**src/rtl/program_loader.sv**
```systemverilog
// Host-side program loader: parses a framed byte stream into single-cycle
// instruction/data memory writes on the CPU load port and controls the CPU reset.
module program_loader #(
   parameter int IMEM_DEPTH = 32,
   parameter int DMEM_DEPTH = 16,
   parameter int ADDR_W     = 5,
   parameter int DATA_W     = 8
) (
   input  logic              clk,
   input  logic              reset,
   input  logic [DATA_W-1:0] in_data,
   input  logic              in_valid,
   output logic              in_ready,
   output logic [DATA_W-1:0] cpu_input,
   output logic [ADDR_W-1:0] load_address,
   output logic              load,
   output logic              is_instruction,
   output logic              cpu_reset,
   output logic              busy,
   output logic              done,
   output logic              error
);

   typedef enum logic [2:0] {
      S_IDLE,
      S_LEN,
      S_PAYLOAD,
      S_RUN,
      S_ERROR
   } state_t;

   localparam int SUM_W = DATA_W + 1;
   localparam logic [DATA_W-1:0] CMD_RUN  = DATA_W'('hFF);
   localparam logic [DATA_W-1:0] CMD_HALT = DATA_W'('hFE);
   localparam logic [SUM_W-1:0]  IMEM_LIMIT = SUM_W'(IMEM_DEPTH);
   localparam logic [SUM_W-1:0]  DMEM_LIMIT = SUM_W'(DMEM_DEPTH);

   state_t             state;
   logic               target;
   logic [ADDR_W-1:0]  addr;
   logic [DATA_W-1:0]  remaining;

   logic               accept;
   logic [SUM_W-1:0]   end_addr;
   logic               hdr_bad;
   logic               len_bad;

   // NOTE: helper terms are continuous assigns; all state lives in the single
   // always_ff below and is updated only with non-blocking assignments.
   assign accept = in_valid && in_ready;

   // One bit wider than the byte so start+L can never wrap past the limit.
   assign end_addr = SUM_W'(addr) + SUM_W'(in_data);

   assign hdr_bad = (in_data[DATA_W-2:ADDR_W] != '0) ||
                    (!in_data[DATA_W-1] &&
                     (SUM_W'(in_data[ADDR_W-1:0]) >= DMEM_LIMIT));

   assign len_bad = (in_data == '0) ||
                    (end_addr > (target ? IMEM_LIMIT : DMEM_LIMIT));

   always_ff @(posedge clk) begin
      if (!reset) begin
         state          <= S_IDLE;
         load           <= 1'b0;
         cpu_input      <= '0;
         load_address   <= '0;
         is_instruction <= 1'b0;
         cpu_reset      <= 1'b1;
         busy           <= 1'b0;
         done           <= 1'b0;
         error          <= 1'b0;
         in_ready       <= 1'b0;
         target         <= 1'b0;
         addr           <= '0;
         remaining      <= '0;
      end else begin
         load     <= 1'b0;
         in_ready <= (state != S_ERROR);

         case (state)
            S_IDLE: begin
               if (accept) begin
                  if (in_data == CMD_RUN) begin
                     state     <= S_RUN;
                     cpu_reset <= 1'b0;
                     done      <= 1'b1;
                  end else if (in_data == CMD_HALT) begin
                     state <= S_IDLE;
                  end else if (hdr_bad) begin
                     state    <= S_ERROR;
                     error    <= 1'b1;
                     in_ready <= 1'b0;
                  end else begin
                     state  <= S_LEN;
                     target <= in_data[DATA_W-1];
                     addr   <= in_data[ADDR_W-1:0];
                     busy   <= 1'b1;
                  end
               end
            end

            S_LEN: begin
               if (accept) begin
                  if (len_bad) begin
                     state    <= S_ERROR;
                     error    <= 1'b1;
                     in_ready <= 1'b0;
                     busy     <= 1'b0;
                  end else begin
                     state     <= S_PAYLOAD;
                     remaining <= in_data;
                  end
               end
            end

            S_PAYLOAD: begin
               if (accept) begin
                  load           <= 1'b1;
                  cpu_input      <= in_data;
                  load_address   <= addr;
                  is_instruction <= target;
                  addr           <= addr + 1'b1;
                  remaining      <= remaining - 1'b1;
                  if (remaining == DATA_W'(1)) begin
                     state <= S_IDLE;
                     busy  <= 1'b0;
                  end
               end
            end

            S_RUN: begin
               // Anything but HALT is swallowed while the CPU runs.
               if (accept && (in_data == CMD_HALT)) begin
                  state     <= S_IDLE;
                  cpu_reset <= 1'b1;
                  done      <= 1'b0;
               end
            end

            S_ERROR: begin
               in_ready  <= 1'b0;
               error     <= 1'b1;
               cpu_reset <= 1'b1;
               busy      <= 1'b0;
               done      <= 1'b0;
            end

            default: begin
               state <= S_IDLE;
            end
         endcase
      end
   end

endmodule

```
**config.mk**
```make
export PLATFORM = asap7
export DESIGN_NAME = program_loader
export DESIGN_NICKNAME = d
export VERILOG_FILES = /design/src/rtl/program_loader.sv
export SDC_FILE = /design/constraint.sdc
export NUM_CORES = 1
export LEC_CHECK = 0
export ABC_AREA = 1
export BUFFER_PORTS_ARGS = -buffer_cell BUFx2_ASAP7_75t_R
export CORE_UTILIZATION = 60
export CORNER = TC
export DETAILED_ROUTE_END_ITERATION = 16
export GPL_ROUTABILITY_DRIVEN = 0
export PLACE_DENSITY = 0.82
export SLEW_MARGIN = 5
export SYNTH_ARGS = -nofsm -noshare
export SYNTH_HDL_FRONTEND = slang
export SYNTH_SLANG_ARGS = --single-unit
```
**constraint.sdc**
```tcl
# times in ps, capacitances in fF
create_clock -name clk -period 310 [get_ports clk]
set_input_delay 31 -clock clk [delete_from_list [all_inputs] [get_ports clk]]
set_output_delay 31 -clock clk [all_outputs]
set_load 5 [all_outputs]
```
==> impl_metrics.json, run 1 <==
{
  "outcome": "finished, violations left",
  "violations": "negative setup slack",
  "netlist_top_cells_area": "DFFHQNx1 (27%), OA21x2 (9.8%), INVx1 (6.6%), NOR2x1 (6.6%), OAI21x1 (6.5%)",
  "drive_gt1_share_pct": 36.43,
  "fp.dieH_um": 10.12,
  "drt-wirelength-per-cell_um": 1.618,
  "post-route-min-period_ps": 318.8,
  "cp.required_ps": 348,
  "syn-num-nets": 353,
  "wl_m4_um": 74,
  "finalMaxSlewViolations": 0,
  "grt_overflow": 0,
  "yosysTopAreaCell": "DFFHQNx1",
  "slew_headroom_pct": 47.36,
  "clkLatencyLatePin_ps": 55,
  "nNetsFinal": 408,
  "path_clk_slew_ps": 39,
  "hp-class": "input port to flop",
  "multi_input_area_um2": 24.32,
  "ys_seq_elements": 37,
  "max_cap_viol_count": 0,
  "start_kind": "flop",
  "register_area_um2": 10.79,
  "syn-instance-count": 342,
  "insertedDiodeCount": 0,
  "grt_pass1_vias": 2804,
  "place_hpwl_um": 574.4,
  "wl_um": 738,
  "dr.pass1.iters": 3,
  "vias_per_cell": 6.428,
  "fin_worst_skew_ps": 5.848,
  "yosysWarnings": 1,
  "layout_setup_ws_ps": -8.754,
  "ir_drop_mv": 4.760,
  "finalCritPeriodShare_pct": 102.8,
  "critical_path.cell_chain": "BUFx6f, NOR2x1, OAI21x1, AOI21x1, AOI21x1, XOR2x2, AOI21x1, OAI21x1, BUFx6f, NAND3x1, AOI21x1",
  "grt_max_degree": 24,
  "n_fill_cell": 358,
  "postRouteAntennaNets": 0,
  "num_vias": 2931,
  "cp_num_buf_inv": 2,
  "m2_length_um": 267,
  "core_area_um2": 63.00,
  "tns_ps": -66.15,
  "max_stage_delay_ps": 64,
  "h-tree-depth": 2,
  "numCtsBuffers": 5,
  "route.m3.wl_um": 376,
  "cts_tree": "done",
  "crit_path_max_fanout": 8,
  "final_cell_mix": "INVx1 (60), OA21x2 (38), DFFHQNx1 (37), BUFx2 (36), NOR2x1 (30)",
  "synthesis.area_um2": 39.56,
  "power_density_nw_per_um2": 14150,
  "die_x_um": 10.12,
  "root_buffer": "BUFx2",
  "io_buffers": 30,
  "dieArea_um2": 102.4,
  "drtIter0Drc": 47,
  "area_growth_pct": 16.47,
  "fmax_mhz": 3137,
  "instances_no_fill": 456,
  "setup_viol": 9,
  "dp.cells": 442,
  "row_count": 29,
  "cts_buffer_depth": 2,
  "clkSinkCount": 37,
  "ys_types": 30,
  "drc": 0,
  "layout_commonest_cell": "INVx1",
  "crit_top_cell": "AOI21x1",
  "cp.arrival_ps": 357,
  "cp_slowest_cell": "DFFHQNx1",
  "io_pins": 31,
  "cp_top_family": "compound AO/OA/AOI/OAI gates",
  "rsz0062_at_grt": "yes",
  "tightest_slew_ps": 168.4,
  "initial_core_util_pct": 62.79,
  "grt_use_total_pct": 9.608,
  "syn_area_per_cell_um2": 0.1157,
  "p_leak_uw": 0.04529,
  "grt_pass1_wl_mm": 1.250,
  "crit_type": "flop to flop",
  "hold_viol": 0,
  "final_util_pct": 73.13,
  "cp-end-kind": "flop",
  "yosysSeqAreaShare_pct": 27.28,
  "synth_top_area_share_pct": 27.28
}
## worst reg2reg max path, delay by kind of cell, from the launching register on
kind	cells	stage delay (ps)
compound gates	6	112
xor+xnor	1	40
buf+inv	2	54
simple gates	2	31
flops	1	64
## registers in the layout, summed over array words and instances (netlist names)
| register | count |
|---|---|
| error | 1 |
| in_ready | 1 |
| addr | 5 |
| cpu_input | 8 |
| state | 3 |
| target | 1 |
| remaining | 8 |
| busy | 1 |
| done | 1 |
| load | 1 |
| is_instruction | 1 |
| cpu_reset | 1 |
| load_address | 5 |
## metrics by stage
stage	setup slack (ps)	cell area [um^2]	hold WS, ps	total power, uW
4_1_cts	-6.293	46.07	5.352	651.1
2_1_floorplan	7.320	39.56	35.30	475.9
3_5_place_dp	-6.074	44.35	54.13	528.3
5_1_grt	-18.61	46.07	2.449	672.0
6_report	-8.754	46.07	6.041	652.2
3_3_place_gp	1.592	44.35	54.09	525.8
## Yosys cell counts
cell type and instances:
AND2x2 10, AND2x4 2, AND3x1 14, AND4x1 3
AO21x1 23, AOI211x1 1, AOI21x1 20, AOI221x1 1
BUFx12f 1, BUFx2 7, BUFx6f 4, DFFHQNx1 37
INVx1 60, INVx2 5, INVx3 1, INVx5 1
NAND2x1 22, NAND2x2 3, NAND3x1 10, NOR2x1 30
NOR2x2 2, NOR3x1 3, OA211x2 3, OA21x2 38
OAI21x1 22, OR2x2 1, OR3x1 3, OR4x1 1
XNOR2x1 3, XOR2x2 11
## power breakdown
part	switching, uW	internal [uW]
sequential	15.3	173
combinational	190	147
clock	51.3	75.2
## metal layers
metal | vias to the layer above | share of wire [%] | GRT usage [%]
M6 | 0 | 0 | 0
M2 | 1558 | 36 | 21.61
M3 | 142 | 51 | 20.19
M4 | 26 | 10 | 2.149
M1 | 1205 | - | -
M7 | - | 0 | 0
M5 | 0 | 2.7 | 2.325
## final timing paths
path | from | end | slack [ps] | cells past startpoint
worst max-delay path | addr[1]$_SDFFE_PN0P_ | remaining[6]$_SDFFE_PN0P_ | -9 | 11
worst min-delay path | in_data[4] | cpu_input[4]$_SDFFE_PN0P_ | 6 | 2
worst max register to register | addr[1]$_SDFFE_PN0P_ | remaining[6]$_SDFFE_PN0P_ | -9 | 11
worst min register to register | error$_SDFFE_PN0P_ | error$_SDFFE_PN0P_ | 54 | 1
## kinds of logic (layout without fill, tap and decap cells)
family | Yosys count | in the layout | synth area share (%)
compound gates | 108 | 108 | 29.12
simple gates | 104 | 104 | 26.58
buf+inv | 79 | 135 | 11.24
flops | 37 | 37 | 27.28
xor+xnor | 14 | 14 | 5.787
## layout make-up
type	count	area share, %
clock buffers	8	2.627
well taps	58	3.671
repair buffers	60	10.79
flip-flops and latches	37	23.42
inverters	67	6.709
multi-input cells	226	52.78
## repair_timing
action                                  in CTS  in global routing
endpoints found under the setup margin      11                 13
pin swaps                                    4                  2
hold endpoints to repair                     1                  0
setup buffers                                5                  0
gates resized for setup                      0                  0
hold buffers                                 1                  0
No activity file was read; power rests on OpenSTA's default activity.
==> inputs of run 2 (changes only) <==
BUFFER_PORTS_ARGS = default   (was -buffer_cell BUFx2_ASAP7_75t_R)
CORE_UTILIZATION = 63   (was 60)
DONT_BUFFER_PORTS = 1   (was default)
PLACE_DENSITY = 0.81   (was 0.82)
==> impl_metrics.json, run 2 (synthesized netlist as in run 1, its figures left out) <==
{
  "drc": 0,
  "finalMaxSlewViolations": 0,
  "ir_drop_mv": 4.348,
  "grt_pass1_wl_mm": 1.247,
  "path_clk_slew_ps": 37,
  "crit_start": "addr[1]$_SDFFE_PN0P_",
  "start_kind": "flop",
  "placed_area_um2": 41.14,
  "cp.required_ps": 354,
  "max_cap_viol_count": 0,
  "vias_per_cell": 6.678,
  "core_area_um2": 61.73,
  "rr_worst_depth": 11,
  "fin_area_um2": 43.97,
  "cts_buffer_depth": 2,
  "dieArea_um2": 98.47,
  "clkLatencyLatePin_ps": 55,
  "initial_core_util_pct": 64.08,
  "power_density_nw_per_um2": 14170,
  "grt_pass1_vias": 2675,
  "wl_um": 760,
  "outcome": "finished, violations left",
  "cp.arrival_ps": 356,
  "nNetsFinal": 384,
  "num_vias": 2885,
  "fp.dieH_um": 9.923,
  "reg.largest.list": "cpu_input x8, remaining x8",
  "drt-wirelength-per-cell_um": 1.759,
  "grt_overflow": 0,
  "final_cell_mix": "INVx1 (59), OA21x2 (38), DFFHQNx1 (37), NOR2x1 (30), AO21x1 (23)",
  "grt_max_degree": 24,
  "die_x_um": 9.923,
  "drive_gt1_share_pct": 32.62,
  "root_buffer": "BUFx2",
  "grt_use_total_pct": 9.925,
  "io_buffers": 0,
  "rsz0062_at_grt": "yes",
  "row_count": 29,
  "hold_path_depth": 3,
  "crit_path_max_fanout": 7,
  "cts_tree": "done",
  "io_pins": 31,
  "area_growth_pct": 11.17,
  "post-route-min-period_ps": 312.8,
  "cp-end-kind": "flop",
  "p_total_uw": 623.0,
  "h-tree-depth": 2,
  "fin_worst_skew_ps": 6.139,
  "layout_setup_ws_ps": -2.836,
  "worstHoldStart": "in_data[6]",
  "clkSinkCount": 37,
  "postRouteAntennaNets": 0,
  "slew_headroom_pct": 49.54,
  "timing.rr.start": "addr[1]$_SDFFE_PN0P_",
  "drtIter0Drc": 35,
  "finalCritPeriodShare_pct": 100.9,
  "setup_viol": 3,
  "p_leak_uw": 0.04183,
  "layout_commonest_cell": "INVx1",
  "hold_viol": 0,
  "violations": "negative setup slack",
  "hp-class": "input port to flop",
  "insertedDiodeCount": 0,
  "fmax_mhz": 3197,
  "tightest_slew_ps": 161.5,
  "crit_type": "flop to flop",
  "place_hpwl_um": 558.6,
  "numCtsBuffers": 5,
  "dr.pass1.iters": 3
}
==> run 2: per-stage QoR <==
stage	util, %	hold slack [ps]	cells	worst slack (ps)	TNS (ps)
after floorplan	-	35.30	342	7.320	0
after global placement	66.65	27.21	401	8.167	0
after detailed placement	66.65	27.40	401	3.390	0
after CTS	70.50	1.946	427	-0.9822	-1.300
after global routing	71.23	1.836	432	-10.25	-79.92
final	71.23	4.543	432	-2.836	-3.885
==> run 2: cell type report <==
class / count / area (um^2)
Clock buffer: 7 / 0.9185
Clock inverter: 1 / 0.07290
Fill cell: 307 / 17.76
Inverter: 67 / 3.106
Multi-Input combinational cell: 226 / 24.32
Sequential cell: 37 / 10.79
Tap cell: 58 / 1.691
Timing Repair Buffer: 36 / 3.076
==> run 2: worst paths after layout <==
kind                               endpoint  slack [ps]
hold / removal    remaining[6]$_SDFFE_PN0P_           5
setup reg to reg        in_ready$_SDFF_PN0_          -3
hold reg to reg          error$_SDFFE_PN0P_          53
setup / recovery        in_ready$_SDFF_PN0_          -3
==> run 2: power breakdown <==
part	switching (uW)	internal, uW	total [uW]
Clock	52.6	55.5	108
Combinational	185	141	326
Sequential	16.1	173	189
Total	254	369	623
==> run 2: critical path: stages (launching register included) <==
cell and delay [ps]:
DFFHQNx1 60, BUFx6f 25, AND2x4 21, OAI21x1 12
AOI21x1 27, AOI21x1 19, XOR2x2 40, AOI21x1 17
NOR3x1 23, INVx2 15, NAND2x2 18, AND2x4 21
==> run 2: repair_timing <==
item,CTS,global route
setup buffers,1,5
hold endpoints to repair,23,0
hold buffers,17,0
pin swaps,3,5
gates resized for setup,0,1
endpoints found under the setup margin,9,11
==> run 2: per-layer routing <==
layer	share of wire [%]	wire length, um	track usage (%)
M2	35	268	21.08
M3	52	394	21.49
M4	9.3	71	2.523
M5	3.3	25	2.718
M6	0	0	0
M7	0	0	0
==> inputs of run 3 (changes only) <==
CORE_UTILIZATION = 65   (was 63)
CTS_BUF_LIST = BUFx2_ASAP7_75t_R   (was default)
PLACE_DENSITY = 0.84   (was 0.81)
==> impl_metrics.json, run 3 (synthesized netlist as in run 1, its figures left out) <==
{
  "place_hpwl_um": 554.2,
  "crit_type": "flop to flop",
  "path_clk_slew_ps": 37,
  "grt_max_degree": 25,
  "hp-class": "input port to flop",
  "root_buffer": "BUFx2",
  "whs_ps": -25.82,
  "max_cap_viol_count": 0,
  "postCtsHoldBufs": 32,
  "post-route-min-period_ps": 315.3,
  "h-tree-depth": 2,
  "p_clk_share_pct": 11.9,
  "power_density_nw_per_um2": 13180,
  "io_buffers": 0,
  "p_sw_uw": 247.4,
  "fmax_mhz": 3172,
  "hold_viol": 3,
  "setup_viol": 9,
  "numCtsBuffers": 5,
  "netSwitchingFraction_pct": 42.23,
  "fp.dieH_um": 9.800,
  "final_util_pct": 76.12,
  "outcome": "finished, violations left",
  "cts_buffer_depth": 2,
  "grt_overflow": 0,
  "layout_setup_ws_ps": -5.250,
  "cp-end-kind": "flop",
  "detailedPlace.worstSlack_ps": 1.431,
  "finalCritPeriodShare_pct": 101.7,
  "num_vias": 2935,
  "tightest_slew_ps": 158.7,
  "clkLatencyLatePin_ps": 54,
  "grt_pass1_vias": 2680,
  "rsz0062_at_grt": "yes",
  "cp.arrival_ps": 352,
  "core_area_um2": 58.38,
  "slew_headroom_pct": 50.42,
  "cts_tree": "done",
  "pwr-share-seq_pct": 32.2,
  "final_cell_mix": "INVx1 (60), OA21x2 (38), BUFx2 (38), DFFHQNx1 (37), NOR2x1 (29)",
  "fin_worst_skew_ps": 5.615,
  "drc": 0,
  "insertedDiodeCount": 0,
  "violations": "negative hold slack, negative setup slack",
  "initial_core_util_pct": 67.76,
  "dieArea_um2": 96.04,
  "finalMaxSlewViolations": 0,
  "dr.pass1.iters": 3,
  "io_pins": 31,
  "area_growth_pct": 12.35,
  "drt-wirelength-per-cell_um": 1.675,
  "cp.required_ps": 347,
  "start_kind": "flop",
  "ir_drop_mv": 2.811,
  "row_count": 28,
  "reg.largest.list": "cpu_input x8, remaining x8",
  "postRouteAntennaNets": 0,
  "grt_use_total_pct": 9.631,
  "wl_um": 742,
  "layout_commonest_cell": "INVx1",
  "internal_power_uw": 338.3,
  "drtIter0Drc": 48,
  "nNetsFinal": 397,
  "die_x_um": 9.800,
  "clkSinkCount": 37,
  "grt_pass1_wl_mm": 1.204,
  "vias_per_cell": 6.625,
  "drive_gt1_share_pct": 34.88,
  "p_leak_uw": 0.04290,
  "crit_path_max_fanout": 8,
  "combPwrFrac_pct": 56.0
}
[run 3: changes by cell type in the layout (fill, tap and decap cells not counted)]
cell    delta
INVx2      +1
INVx1      +1
BUFx4f     -1
NOR2x2     +1
BUFx24     -1
BUFx3      -2
BUFx2     +16
NOR2x1     -1
INVx3      -1
[run 3: routing by layer]
layer | GRT usage [%] | wire [um] | vias to the layer above
M1 | - | - | 1185
M6 | 0 | 0 | 0
M7 | 0 | 0 | -
M4 | 2.933 | 90 | 24
M5 | 1.878 | 15 | 0
M2 | 20.88 | 257 | 1552
M3 | 20.64 | 378 | 174
[run 3: layout make-up]
class	count	area [um^2]
Timing Repair Buffer	49	3.995
Tap cell	56	1.633
Inverter	67	3.091
Multi-Input combinational cell	226	24.38
Fill cell	302	13.94
Clock buffer	6	0.4374
Sequential cell	37	10.79
Clock inverter	2	0.1166
[run 3: what timing repair did]
action	in CTS	in global routing
endpoints found under the hold margin	23	3
setup endpoints to repair	9	11
pin swaps	3	3
setup buffers	2	2
resized for setup	0	1
[run 3: critical path: stages (launching register included)]
cell,delay (ps)
DFFHQNx1,61
BUFx6f,25
AND2x4,21
OAI21x1,12
AOI21x1,27
AOI21x1,19
XOR2x2,40
AOI21x1,17
OAI21x1,18
BUFx6f,26
NAND3x1,13
AOI21x1,14
[run 3: power by group through the flow]
stage	Sequential [uW]	Combinational [uW]	Clock [uW]
CTS	189	327	69.7
floorplan	192	284	0
global route	190	341	73.7
finish	188	328	69.6
global placement	195	307	0
detailed placement	195	310	0
[run 3: metrics by stage]
| stage | TNS, ps | instances | hold WS (ps) | area [um^2] | power (uW) |
|---|---|---|---|---|---|
| floorplan | 0 | 342 | 35.30 | 39.56 | 475.9 |
| CTS | -0.9379 | 441 | -25.98 | 44.21 | 584.9 |
| global route | -103.3 | 443 | -30.09 | 44.44 | 603.9 |
| finish | -23.26 | 443 | -25.82 | 44.44 | 585.8 |
| detailed placement | 0 | 399 | 27.55 | 41.09 | 504.9 |
| global placement | 0 | 399 | 27.36 | 41.09 | 502.1 |
[run 3: final timing paths]
kind | startpoint | endpoint | slack [ps] | cells past startpoint
setup / recovery | addr[1]$_SDFFE_PN0P_ | remaining[3]$_SDFFE_PN0P_ | -5 | 11
hold / removal | reset | in_ready$_SDFF_PN0_ | -26 | 1
setup reg to reg | addr[1]$_SDFFE_PN0P_ | remaining[3]$_SDFFE_PN0P_ | -5 | 11
hold reg to reg | error$_SDFFE_PN0P_ | error$_SDFFE_PN0P_ | 52 | 1
